## src/rtl/fifo_uart_tx_if.sv

```systemverilog
// Bundle between the byte FIFO read side / status pins and the UART drain stage.
// The FIFO side (master) presents data and empty flag; fifo_uart_tx (slave) pops and reports status.
interface fifo_uart_tx_if #(
   parameter int CNT_W = 8
);
   logic             en;
   logic [7:0]       fifo_data;
   logic             fifo_empty;
   logic             fifo_rd;
   logic             tx;
   logic             busy;
   logic [CNT_W-1:0] frames_sent;

   modport master (
      output en, fifo_data, fifo_empty,
      input  fifo_rd, tx, busy, frames_sent
   );

   modport slave (
      input  en, fifo_data, fifo_empty,
      output fifo_rd, tx, busy, frames_sent
   );
endinterface

```

## src/rtl/fifo_uart_tx.sv

```systemverilog
// FIFO drain stage: pops first-word-fall-through bytes and sends each as an 8N1 UART frame.
// Define FIFO_UART_TX_PARITY_EN to insert an even-parity bit between data and stop (8E1).
module fifo_uart_tx #(
   parameter int CLKS_PER_BIT = 16,
   parameter int CNT_W        = 8
) (
   input logic            clk,
   input logic            rst_n,
   fifo_uart_tx_if.slave  bus
);
   localparam int BAUD_W = $clog2(CLKS_PER_BIT);
   localparam logic [BAUD_W-1:0] BAUD_LAST = BAUD_W'(CLKS_PER_BIT - 1);

   localparam logic [2:0] S_IDLE   = 3'd0;
   localparam logic [2:0] S_START  = 3'd1;
   localparam logic [2:0] S_DATA   = 3'd2;
`ifdef FIFO_UART_TX_PARITY_EN
   localparam logic [2:0] S_PARITY = 3'd3;
`endif
   localparam logic [2:0] S_STOP   = 3'd4;

   logic [2:0]        state_q, state_d;
   logic [BAUD_W-1:0] baud_q, baud_d;
   logic [2:0]        bit_q, bit_d;
   logic [7:0]        shift_q, shift_d;
   logic [CNT_W-1:0]  cnt_q, cnt_d;
   logic              tx_q, tx_d;
`ifdef FIFO_UART_TX_PARITY_EN
   logic              par_q, par_d;
`endif
   logic              baud_last;
   logic              fifo_rd;

   assign baud_last = (baud_q == BAUD_LAST);

   // NOTE: the strobe is gated by rst_n so the FIFO never pops while this block is held in reset.
   assign fifo_rd = rst_n & bus.en & ~bus.fifo_empty &
                    ((state_q == S_IDLE) | ((state_q == S_STOP) & baud_last));

   always_comb begin
      // NOTE: every next-state signal gets a default first, so no path can infer a latch.
      state_d = state_q;
      baud_d  = baud_last ? '0 : baud_q + 1'b1;
      bit_d   = bit_q;
      shift_d = shift_q;
      cnt_d   = cnt_q;
`ifdef FIFO_UART_TX_PARITY_EN
      par_d   = par_q;
`endif
      case (state_q)
         S_IDLE: begin
            baud_d = '0;
            if (fifo_rd) begin
               shift_d = bus.fifo_data;
`ifdef FIFO_UART_TX_PARITY_EN
               par_d   = ^bus.fifo_data;
`endif
               state_d = S_START;
            end
         end
         S_START: begin
            if (baud_last) begin
               bit_d   = 3'd0;
               state_d = S_DATA;
            end
         end
         S_DATA: begin
            if (baud_last) begin
               shift_d = shift_q >> 1;
               if (bit_q == 3'd7) begin
`ifdef FIFO_UART_TX_PARITY_EN
                  state_d = S_PARITY;
`else
                  state_d = S_STOP;
`endif
               end else begin
                  bit_d = bit_q + 3'd1;
               end
            end
         end
`ifdef FIFO_UART_TX_PARITY_EN
         S_PARITY: begin
            if (baud_last) state_d = S_STOP;
         end
`endif
         S_STOP: begin
            if (baud_last) begin
               cnt_d = cnt_q + 1'b1;
               // Back-to-back: reload straight into START with no idle gap.
               if (fifo_rd) begin
                  shift_d = bus.fifo_data;
`ifdef FIFO_UART_TX_PARITY_EN
                  par_d   = ^bus.fifo_data;
`endif
                  state_d = S_START;
               end else begin
                  state_d = S_IDLE;
               end
            end
         end
         default: state_d = S_IDLE;
      endcase

      // The line level is derived from the next state so tx can come straight from a flop.
      tx_d = 1'b1;
      case (state_d)
         S_START:  tx_d = 1'b0;
         S_DATA:   tx_d = shift_d[0];
`ifdef FIFO_UART_TX_PARITY_EN
         S_PARITY: tx_d = par_d;
`endif
         default:  tx_d = 1'b1;
      endcase
   end

   // NOTE: sequential state uses non-blocking assignments only; reset is sampled on the clock edge.
   always_ff @(posedge clk) begin
      if (!rst_n) begin
         state_q <= S_IDLE;
         baud_q  <= '0;
         bit_q   <= '0;
         shift_q <= '0;
         cnt_q   <= '0;
         tx_q    <= 1'b1;
`ifdef FIFO_UART_TX_PARITY_EN
         par_q   <= 1'b0;
`endif
      end else begin
         state_q <= state_d;
         baud_q  <= baud_d;
         bit_q   <= bit_d;
         shift_q <= shift_d;
         cnt_q   <= cnt_d;
         tx_q    <= tx_d;
`ifdef FIFO_UART_TX_PARITY_EN
         par_q   <= par_d;
`endif
      end
   end

   assign bus.fifo_rd     = fifo_rd;
   assign bus.tx          = tx_q;
   assign bus.busy        = (state_q != S_IDLE);
   assign bus.frames_sent = cnt_q;
endmodule

```

## src/flat_wrapper.sv

```systemverilog
// flat-port wrapper written by rule: the top's interface ports become plain ports
module fifo_uart_tx_flat 
#(
   parameter int CLKS_PER_BIT = 16,
   parameter int CNT_W        = 8
)
  (clk, rst_n, bus_en, bus_fifo_data, bus_fifo_empty, bus_fifo_rd, bus_tx, bus_busy, bus_frames_sent);
  fifo_uart_tx_if #(.CNT_W(CNT_W)) bus_i ();
  input logic clk;
  input logic rst_n;
  input wire logic [$bits(bus_i.en)-1:0] bus_en;
  input wire logic [$bits(bus_i.fifo_data)-1:0] bus_fifo_data;
  input wire logic [$bits(bus_i.fifo_empty)-1:0] bus_fifo_empty;
  output wire logic [$bits(bus_i.fifo_rd)-1:0] bus_fifo_rd;
  output wire logic [$bits(bus_i.tx)-1:0] bus_tx;
  output wire logic [$bits(bus_i.busy)-1:0] bus_busy;
  output wire logic [$bits(bus_i.frames_sent)-1:0] bus_frames_sent;
  assign bus_i.en = bus_en;
  assign bus_i.fifo_data = bus_fifo_data;
  assign bus_i.fifo_empty = bus_fifo_empty;
  assign bus_fifo_rd = bus_i.fifo_rd;
  assign bus_tx = bus_i.tx;
  assign bus_busy = bus_i.busy;
  assign bus_frames_sent = bus_i.frames_sent;
  fifo_uart_tx #(.CLKS_PER_BIT(CLKS_PER_BIT), .CNT_W(CNT_W)) u_core (.clk(clk), .rst_n(rst_n), .bus(bus_i));
endmodule
```

## config.mk

```make
export PLATFORM = asap7
export DESIGN_NAME = fifo_uart_tx_flat
export DESIGN_NICKNAME = d
export VERILOG_FILES = /design/src/rtl/fifo_uart_tx_if.sv /design/src/rtl/fifo_uart_tx.sv /design/src/flat_wrapper.sv
export SDC_FILE = /design/constraint.sdc
export NUM_CORES = 1
export LEC_CHECK = 0
export BUFFER_PORTS_ARGS = -buffer_cell BUFx2_ASAP7_75t_R
export CAP_MARGIN = 20
export CELL_PAD_IN_SITES_DETAIL_PLACEMENT = 1
export CELL_PAD_IN_SITES_GLOBAL_PLACEMENT = 1
export CORE_MARGIN = 3
export CORE_UTILIZATION = 30
export CORNER = WC
export CTS_BUF_LIST = BUFx8_ASAP7_75t_R
export DETAILED_ROUTE_END_ITERATION = 10
export PLACE_DENSITY = 0.58
export SLEW_MARGIN = 20
export SYNTH_ARGS = -nofsm -noshare
export SYNTH_HDL_FRONTEND = slang
export SYNTH_SLANG_ARGS = --single-unit
```

## constraint.sdc

```tcl
# times in ps, capacitances in fF
create_clock -name clk -period 1300 [get_ports clk]
set_clock_uncertainty 5 [all_clocks]
set_input_delay 130 -clock clk [delete_from_list [all_inputs] [get_ports clk]]
set_output_delay 130 -clock clk [all_outputs]
set_load 0.5 [all_outputs]
```

==> results of run 1 <==
## routing by layer
metal / vias up / share of wire (%) / routed length, um / GRT usage [%]
M5: 2 / 6.6 / 27 / 1.02
M1: 547 / - / - / -
M3: 43 / 44 / 178 / 4.74
M4: 24 / 10 / 41 / 1.68
M7: - / 0 / 0 / 0
M2: 692 / 39 / 160 / 4.99
M6: 0 / 0 / 0 / 0
## worst max-delay path: stages, from the launching register on
cell	delay, ps
DFFHQNx1	104
OR4x1	109
OR4x1	106
AO21x2	62
INVx2	27
BUFx2	34
## worst max path at each step
| stage | start | to | slack, ps | depth (start not counted) |
|---|---|---|---|---|
| global placement | rst_n | bus_fifo_rd | 702 | 6 |
| detailed placement | rst_n | bus_fifo_rd | 693 | 6 |
| finish | u_core.baud_q[0] | bus_fifo_rd | 653 | 5 |
| CTS | u_core.baud_q[0] | bus_fifo_rd | 650 | 5 |
| global route | u_core.baud_q[0] | bus_fifo_rd | 636 | 5 |
| floorplan | u_core.baud_q[0] | bus_fifo_rd | 807 | 6 |
## where the power goes
group	internal, mW	leakage, nW	switching [mW]
logic	0.00147	202	0.00140
registers	0.0200	69.8	0.000403
clock network	0.00648	11.3	0.00606
## through the flow
step                      utilization [%]  setup WS [ps]
final                                37.2            653
after global routing                 37.2            636
after floorplan                         -            807
after global placement               36.1            702
after detailed placement             36.1            693
after CTS                            37.2            650
## cell type report
class | count | area (um^2) | area share (%)
multi-input cells | 94 | 9.71 | 43.2
flip-flops and latches | 27 | 7.87 | 35.1
repair buffers | 22 | 1.60 | 7.14
clock buffers | 3 | 0.525 | 2.34
clock inverters | 1 | 0.0875 | 0.390
well taps | 56 | 1.63 | 7.27
inverters | 23 | 1.02 | 4.55
## layout by cell type (no fill, tap or decap), drive strengths merged
master	Yosys	routed
OA211	1	1
OAI21	3	3
OR5	1	1
AO32	2	2
AND4	4	4
INV	23	24
DFFHQN	27	27
NOR3	1	1
NOR2	14	14
AND3	14	14
OR2	2	2
OR4	6	6
OR3	8	8
OA21	5	5
XNOR2	3	3
XOR2	1	1
AO222	6	6
AND2	9	9
BUF	8	25
AO21	3	3
AOI21	1	1
NAND2	10	10
## state kept, by name (all words and copies together), names as in the netlist
register,flops
u_core.bus.frames_sent,8
u_core.shift_q,8
u_core.baud_q,4
u_core.bit_q,3
u_core.state_q,3
u_core.bus.tx,1
## kinds of logic (layout without fill, tap and decap cells)
kind of cell           count (synthesis)  in the layout  synth area share, %
AO/OA/AOI/OAI                         21             21                 13.7
flip-flops                            27             27                 40.5
buffers and inverters                 31             49                 9.46
AND/OR/NAND/NOR                       69             69                 32.9
XOR/XNOR                               4              4                 3.45
==> impl_metrics.toml, run 1 <==
[status]
outcome = "finished clean"

[critical_path]
crit_required_ps = 1165
rr_startpoint = "u_core.baud_q[0]"
worstSetupPathType = "flip-flop to output pin"
end_kind = "output pin"
worstRegToRegCells = 5
critPathMaxFanout = 10
r2r_end = "u_core.shift_q[3]"
worst-endpoint-arrival_ps = 512
setup.reg_to_reg.worst_slack_ps = 796
startpoint_type = "flip-flop"

[sta]
final-setup-viol-count = 0
timing.final.max_slew_violations = 0
timing.final.hold_violations = 0
max_slew_margin_pct = 53.6
final.setup.tns_ps = 0
whs_ps = 93.5
rsz_0062_raised_after_global_routing = "no"
fin_crit_ps = 647
worst_pin_slew_ps = 149
achievable-frequency_mhz = 1550
timing.final.crit_share_pct = 49.8

[run]
cap_viol_max_count = 0

[clock_network]
cts_hold_buffers = 0
cts.sinks = 27
cts.repair.resized = 0
cts_setup_buffers = 0
clock_tree.root_cell = "BUFx8"
clock_tree_from_tritoncts = "done"
worstSkewPairLatency_ps = 66
worst_setup_hold_path_clk_slew_ps = 27
cts_buffers = 3
h-tree-depth = 1
clock_tree.buffer_depth = 2

[floorplan]
fp.coreArea_um2 = 60.4
floorplan.initialDensity_pct = 32.1
floorplan.rows = 28
die_x_um = 14.0
io-pin-count = 23
fp.dieArea_um2 = 197
fp.dieH_um = 14.0

[routing]
route.detailed.vias_per_inst = 5.79
dr.pass1.iters = 2
wl_cell_um = 1.81
drt_iter0_markers = 29
route.final.wire_length_um = 408
vias = 1308
drc = 0
detail-route-antenna-nets = 0

[synthesis]
postSynth.topFlopCell = "DFFHQNx1"
yosys_warnings = 1
yosysSeqAreaShare_pct = 40.5
synthTopCellsByArea = "DFFHQNx1, NOR2x1, AND3x1"
synth_seq_cells = 27
synth_cell_type_count = 31
post-synth-top-area-cell = "DFFHQNx1"
netlist.area_leader.share_pct = 40.5
post_synthesis_net_count = 164
asyncSetResetFlopFracSynth_pct = 0
syn-instance-count = 152
post_synth.cell_area_avg_um2 = 0.128
post_synth_most_frequent_cells = "DFFHQNx1, INVx1, NOR2x1"
yosys.cell_count.top_type = "DFFHQNx1"
post_synth_design_cell_area_um2 = 19.4

[power]
irDropWorstVdd_uv = 452
p_total_mw = 0.0361
power_density_mw_per_mm2 = 1610
total_leakage_power_nw = 283

[global_route]
global_route.usage.total_pct = 2.54
global_route.overflow_total = 0
first_global_vias = 1319
grt_first_pass_wirelength_um = 641
grt_start_max_net_pins = 29

[placement]
placedCellCount = 222
gp_congestion = 0.526
place_hpwl_um = 333
cell_area_after_placement_um2 = 21.8
place.port_buffers = 22

[cells_and_area]
area_grow_syn2layout_pct = 15.6
antenna_cells = 0
layout.cell_area.non_filler_um2 = 22.5
nets = 183
post_route_cells_drive_above_1_share_pct = 34.1
non_filler_cells_in_the_finished_layout = 226
filler_cell_count = 367

[min_path]
min_delay_path_depth = 2
hold_path_end = "u_core.baud_q[3]"
worst_hold_startpoint = "u_core.baud_q[3]"
min_path_type = "flip-flop to flip-flop"
(Power assumes the default switching activity.)
==> inputs of run 2 (changes only) <==
--- a/config.mk
+++ b/config.mk
@@ -5,6 +5,7 @@
 export SDC_FILE = /design/constraint.sdc
 export NUM_CORES = 1
 export LEC_CHECK = 0
+export ABC_AREA = 1
 export BUFFER_PORTS_ARGS = -buffer_cell BUFx2_ASAP7_75t_R
 export CAP_MARGIN = 20
 export CELL_PAD_IN_SITES_DETAIL_PLACEMENT = 1
@@ -14,7 +15,7 @@
 export CORNER = WC
 export CTS_BUF_LIST = BUFx8_ASAP7_75t_R
 export DETAILED_ROUTE_END_ITERATION = 10
-export PLACE_DENSITY = 0.58
+export PLACE_DENSITY = 0.6
 export SLEW_MARGIN = 20
 export SYNTH_ARGS = -nofsm -noshare
 export SYNTH_HDL_FRONTEND = slang
==> constraint.sdc (replaced) <==
# times in ps, capacitances in fF
create_clock -name clk -period 580 [get_ports clk]
set_clock_uncertainty 5 [all_clocks]
set_input_delay 58 -clock clk [delete_from_list [all_inputs] [get_ports clk]]
set_output_delay 58 -clock clk [all_outputs]
set_load 0.5 [all_outputs]
==> impl_metrics.toml, run 2 <==
[global_route]
grt_start_max_net_pins = 16
global_route.overflow_total = 0
first_global_vias = 1340
grt_first_pass_wirelength_um = 627
global_route.usage.total_pct = 2.46

[sta]
timing.final.crit_share_pct = 75.4
timing.final.hold_violations = 0
timing.final.max_slew_violations = 0
final-setup-viol-count = 0
max_slew_margin_pct = 40.6
worst_pin_slew_ps = 190
final.setup.tns_ps = 0
rsz_0062_raised_after_global_routing = "no"
fin_crit_ps = 437
achievable-frequency_mhz = 2290

[status]
outcome = "finished clean"

[clock_network]
cts.repair.resized = 0
h-tree-depth = 1
cts_setup_buffers = 0
worst_setup_hold_path_clk_slew_ps = 27
cts.sinks = 27
clock_tree.buffer_depth = 2
clock_tree_from_tritoncts = "done"
worstSkewPairLatency_ps = 66
cts_buffers = 3
clock_tree.root_cell = "BUFx8"
cts_hold_buffers = 0

[critical_path]
cpPeakStageDelay_ps = 101
worst-endpoint-arrival_ps = 375
critPathMaxFanout = 9
crit_required_ps = 517
start_point_of_the_critical_path = "u_core.baud_q[0]"
startpoint_type = "flip-flop"
end_kind = "output pin"
slowest_library_cell_on_the_worst_path = "DFFHQNx1"
worstSetupPathType = "flip-flop to output pin"
path_cells = "NOR2x2 > NAND2x2 > AOI21x1 > AND2x4 > BUFx2"
worstRegToRegCells = 7
rr_startpoint = "u_core.baud_q[0]"

[routing]
drt_iter0_markers = 13
vias = 1250
route.final.wire_length_um = 383
detail-route-antenna-nets = 0
m3_routed_wirelength_um = 174
wl_cell_um = 1.62
route.detailed.vias_per_inst = 5.27
drc = 0
wl_m2_um = 143
route.m4.wl_um = 36
dr.pass1.iters = 2

[floorplan]
floorplan.rows = 29
die_x_um = 14.2
floorplan.initialDensity_pct = 31.6
fp.dieArea_um2 = 201
io-pin-count = 23
fp.coreArea_um2 = 63.4
fp.dieH_um = 14.2

[cells_and_area]
final_common_cell = "INVx1"
post_route_cells_drive_above_1_share_pct = 26.3
nets = 192
antenna_cells = 0
layout.cells.most_common_list = "INVx1, DFFHQNx1, BUFx2"
post-route-util_pct = 36.8
area_grow_syn2layout_pct = 16.5
filler_cell_count = 388
non_filler_cells_in_the_finished_layout = 237

[synthesis]
post-synth-top-area-cell = "DFFHQNx1"
synthTopCellsByArea = "DFFHQNx1, NAND2x1, AND3x1"
post_synthesis_net_count = 170
yosys_warnings = 1
syn-instance-count = 158
postSynth.topFlopCell = "DFFHQNx1"
yosysSeqAreaShare_pct = 39.3
asyncSetResetFlopFracSynth_pct = 0
synth_seq_cells = 27
netlist.area_leader.share_pct = 39.3
post_synth.cell_area_avg_um2 = 0.127
synth_cell_type_count = 25
post_synth_most_frequent_cells = "DFFHQNx1, INVx1, NAND2x1"
post_synth_design_cell_area_um2 = 20.0

[run]
cap_viol_max_count = 0

[power]
switching_share_pct = 21.6
total_leakage_power_nw = 281
switching_pwr_mw = 0.0169
comb_power_share_pct = 7.8
power_density_mw_per_mm2 = 3350
cell_internal_pwr_mw = 0.0610
power_frac_clock_pct = 35.0
p_total_mw = 0.0781
register_share_of_total_power_pct = 57.2
irDropWorstVdd_uv = 1020

[placement]
placedCellCount = 233
place_hpwl_um = 322
place.port_buffers = 22
gp_congestion = 0.492

[min_path]
worst_hold_startpoint = "bus_fifo_data[2]"
min_path_type = "input port to flip-flop"
min_delay_path_depth = 3
[run 2: cell types whose count changed after synthesis, sizes merged, moves of 3 or more]
cell,delta
NAND2,+10
AOI22,+6
AND4,-4
AO222,-6
AND2,-3
OR3,-6
OR4,-6
INV,+6
BUF,-3
NOR2,+3
OAI21,+4
AOI21,+8
XNOR2,-3
[run 2: routing by layer]
metal / up-vias / share of wire, % / GRT usage (%)
M6: 0 / 0 / 0
M1: 543 / - / -
M2: 649 / 37 / 4.50
M4: 24 / 9.4 / 1.64
M3: 34 / 45 / 4.58
M5: 0 / 7.6 / 1.40
M7: - / 0 / 0
[run 2: final timing paths]
check,end,slack [ps]
worst max-delay path,bus_fifo_rd,143
worst min-delay path,u_core.shift_q[2],20
worst max register to register,u_core.shift_q[1],191
worst min register to register,u_core.bus.frames_sent[4],92
[run 2: worst max-delay path, delay by kind of cell, from the launching register on]
| family | cells | cell delay (ps) |
|---|---|---|
| flops | 1 | 101 |
| compound gates | 1 | 36 |
| simple gates | 3 | 132 |
| buf+inv | 1 | 36 |
[run 2: kinds of logic after synthesis]
group / Yosys count / synth area share (%)
AO/OA/AOI/OAI: 34 / 20.0
flip-flops: 27 / 39.3
buffers and inverters: 34 / 9.40
AND/OR/NAND/NOR: 63 / 31.3
[run 2: stage by stage]
step,setup slack [ps],instance area (um^2),hold slack [ps]
floorplan,213,20.0,64.8
global placement,196,22.8,90.7
detailed placement,190,22.8,90.9
CTS,138,23.3,19.2
global route,127,23.3,18.8
finish,143,23.3,20.1
[run 2: layout make-up]
type | instances | area (um^2) | share of cell area (%)
multi-input cells | 97 | 10.3 | 44.0
flip-flops and latches | 27 | 7.87 | 33.8
well taps | 58 | 1.69 | 7.25
repair buffers | 22 | 1.60 | 6.87
inverters | 29 | 1.33 | 5.69
clock buffers | 3 | 0.525 | 2.25
clock inverters | 1 | 0.0437 | 0.188
[run 2: power groups by stage]
stage / clock network (mW) / registers, mW / logic, mW
final: 0.0273 / 0.0447 / 0.00609
after global routing: 0.0295 / 0.0447 / 0.00657
after CTS: 0.0281 / 0.0447 / 0.00624
after detailed placement: 0 / 0.0463 / 0.00622
after global placement: 0 / 0.0463 / 0.00612
after floorplan: 0 / 0.0463 / 0.00470
==> inputs of run 3 (changes only) <==
--- a/config.mk
+++ b/config.mk
@@ -5,7 +5,7 @@
 export SDC_FILE = /design/constraint.sdc
 export NUM_CORES = 1
 export LEC_CHECK = 0
-export ABC_AREA = 1
+export ABC_AREA = 0
 export BUFFER_PORTS_ARGS = -buffer_cell BUFx2_ASAP7_75t_R
 export CAP_MARGIN = 20
 export CELL_PAD_IN_SITES_DETAIL_PLACEMENT = 1
@@ -15,7 +15,7 @@
 export CORNER = WC
 export CTS_BUF_LIST = BUFx8_ASAP7_75t_R
 export DETAILED_ROUTE_END_ITERATION = 10
-export PLACE_DENSITY = 0.6
+export PLACE_DENSITY = 0.58
 export SLEW_MARGIN = 20
 export SYNTH_ARGS = -nofsm -noshare
 export SYNTH_HDL_FRONTEND = slang
==> constraint.sdc (replaced) <==
# times in ps, capacitances in fF
create_clock -name clk -period 425 [get_ports clk]
set_clock_uncertainty 5 [all_clocks]
set_input_delay 42.5 -clock clk [delete_from_list [all_inputs] [get_ports clk]]
set_output_delay 42.5 -clock clk [all_outputs]
set_load 0.5 [all_outputs]
==> impl_metrics.toml, run 3 (synthesis results as in run 1) <==
[clock_network]
cts_buffers = 3
worst_setup_hold_path_clk_slew_ps = 27
cts.sinks = 27
h-tree-depth = 1
clock_tree.root_cell = "BUFx8"
clock_tree.buffer_depth = 2
worstSkewPairLatency_ps = 66
clock_tree_from_tritoncts = "done"

[placement]
cell_area_after_placement_um2 = 22.7
place.port_buffers = 22
place_hpwl_um = 328
placedCellCount = 232
gp_congestion = 0.521

[sta]
timing.final.hold_violations = 0
achievable-frequency_mhz = 2320
whs_ps = 17.0
post-route-worst-setup-slack_ps = -5.98
final-setup-viol-count = 2
fin_crit_ps = 431
timing.final.max_slew_violations = 0
rsz_0062_raised_after_global_routing = "yes"
max_slew_margin_pct = 66.7
timing.final.crit_share_pct = 101
worst_pin_slew_ps = 107

[routing]
m3_routed_wirelength_um = 220
detail-route-antenna-nets = 0
drc = 0
dr.max_layer_used = "M5"
route.m4.wl_um = 16
vias = 1371
route.final.wire_length_um = 426
dr.pass1.iters = 3
wl_m2_um = 162
route.detailed.vias_per_inst = 5.64
drt_iter0_markers = 29
wl_cell_um = 1.75

[floorplan]
io-pin-count = 23
floorplan.rows = 28
fp.dieArea_um2 = 197
die_x_um = 14.0
fp.dieH_um = 14.0
floorplan.initialDensity_pct = 32.1
fp.coreArea_um2 = 60.4

[run]
cap_viol_max_count = 0

[status]
outcome = "complete, but fails checks"
failed_checks = "setup timing"

[critical_path]
end_kind = "flip-flop"
worstRegToRegCells = 6
worstSetupPathType = "flip-flop to flip-flop"
cpMostUsedCell = "OR4x1"
startpoint_type = "flip-flop"
critPathMaxFanout = 4
path_cells = "OR4x1 > OR4x2 > BUFx6f > OR4x1 > OAI21x1 > AND3x2"
setup.reg_to_reg.worst_slack_ps = -6
crit_required_ps = 467
slowest_library_cell_on_the_worst_path = "DFFHQNx1"
worst-endpoint-arrival_ps = 473
rr_startpoint = "u_core.baud_q[3]"
cpPeakStageDelay_ps = 84
r2r_end = "u_core.bus.frames_sent[7]"

[cells_and_area]
post-route-util_pct = 39.7
register_area_um2 = 7.87
layout.cells.most_common_list = "BUFx2, DFFHQNx1, INVx1"
multi_input_comb_area_um2 = 9.78
final_common_cell = "BUFx2"
non_filler_cells_in_the_finished_layout = 243
post_route_cells_drive_above_1_share_pct = 40.1
antenna_cells = 0
layout.cell_area.non_filler_um2 = 24.0
nets = 200
area_grow_syn2layout_pct = 23.5
filler_cell_count = 378

[min_path]
worst_hold_startpoint = "bus_fifo_data[1]"
hold_path_end = "u_core.shift_q[1]"
min_path_type = "input port to flip-flop"
min_delay_path_depth = 2

[global_route]
global_route.usage.total_pct = 2.66
grt_start_max_net_pins = 28
first_global_vias = 1435
global_route.overflow_total = 0
grt_first_pass_wirelength_um = 674

[power]
power_density_mw_per_mm2 = 4590
irDropWorstVdd_uv = 1260
total_leakage_power_nw = 320
run 3: changes by cell type in the layout (fill, tap and decap cells not counted), sizes merged, moves of 4 or more:
cell and delta:
OR4 +6, AOI22 -6, AND4 +4, OAI21 -4, INV -6, AO222 +6
NAND2 -10, OR3 +6, BUF +17, AOI21 -8
run 3: per-stage QoR:
step	setup TNS, ps	setup WS, ps	power [mW]
3_5_place_dp	-3.75	-3.75	0.0744
2_1_floorplan	-285	-42.5	0.0713
5_1_grt	-56.3	-16.5	0.113
4_1_cts	-4.35	-3.60	0.111
3_3_place_gp	0	4.26	0.0743
6_report	-8.56	-5.98	0.110
run 3: how the worst max path moves through the flow:
stage	start	endpoint	slack, ps	cells past startpoint
after floorplan	u_core.baud_q[0]	u_core.bus.frames_sent[7]	-43	7
after detailed placement	u_core.baud_q[1]	u_core.bus.frames_sent[7]	-4	5
final	u_core.baud_q[3]	u_core.bus.frames_sent[7]	-6	6
after global routing	u_core.baud_q[1]	u_core.bus.frames_sent[7]	-17	6
after CTS	u_core.baud_q[0]	u_core.bus.frames_sent[7]	-4	6
after global placement	u_core.baud_q[2]	u_core.bus.frames_sent[7]	4	5
run 3: area by class of cell:
class,instances,share of cell area [%]
tap,56,6.81
clock buffer,3,2.19
clock inverter,1,0.182
inverter,23,4.32
multi-input combinational,94,40.8
timing repair buffer,39,12.9
sequential,27,32.8
run 3: power breakdown:
part,internal [mW],switching [mW],total [mW]
clock,0.0192,0.0182,0.0375
sequential,0.0612,0.000888,0.0621
combinational,0.00539,0.00483,0.0105
run 3: worst max-delay path, delay by kind of cell, from the launching register on:
family | cells | cell delay [ps]
flops | 1 | 84
simple gates | 4 | 263
buf+inv | 1 | 32
compound gates | 1 | 27
run 3: repair_timing:
item                       4_1_cts  5_1_grt
resized for setup                6        1
hold buffers                     0        0
pin swaps                        5        7
setup endpoints to repair        2       11
setup buffers                    4        3
gates cloned                     0        0
run 3: layer usage:
| layer | vias up | track usage [%] |
|---|---|---|
| M6 | 0 | 0 |
| M7 | - | 0 |
| M2 | 734 | 5.10 |
| M5 | 0 | 1.10 |
| M4 | 24 | 0.962 |
| M3 | 32 | 5.67 |
| M1 | 581 | - |
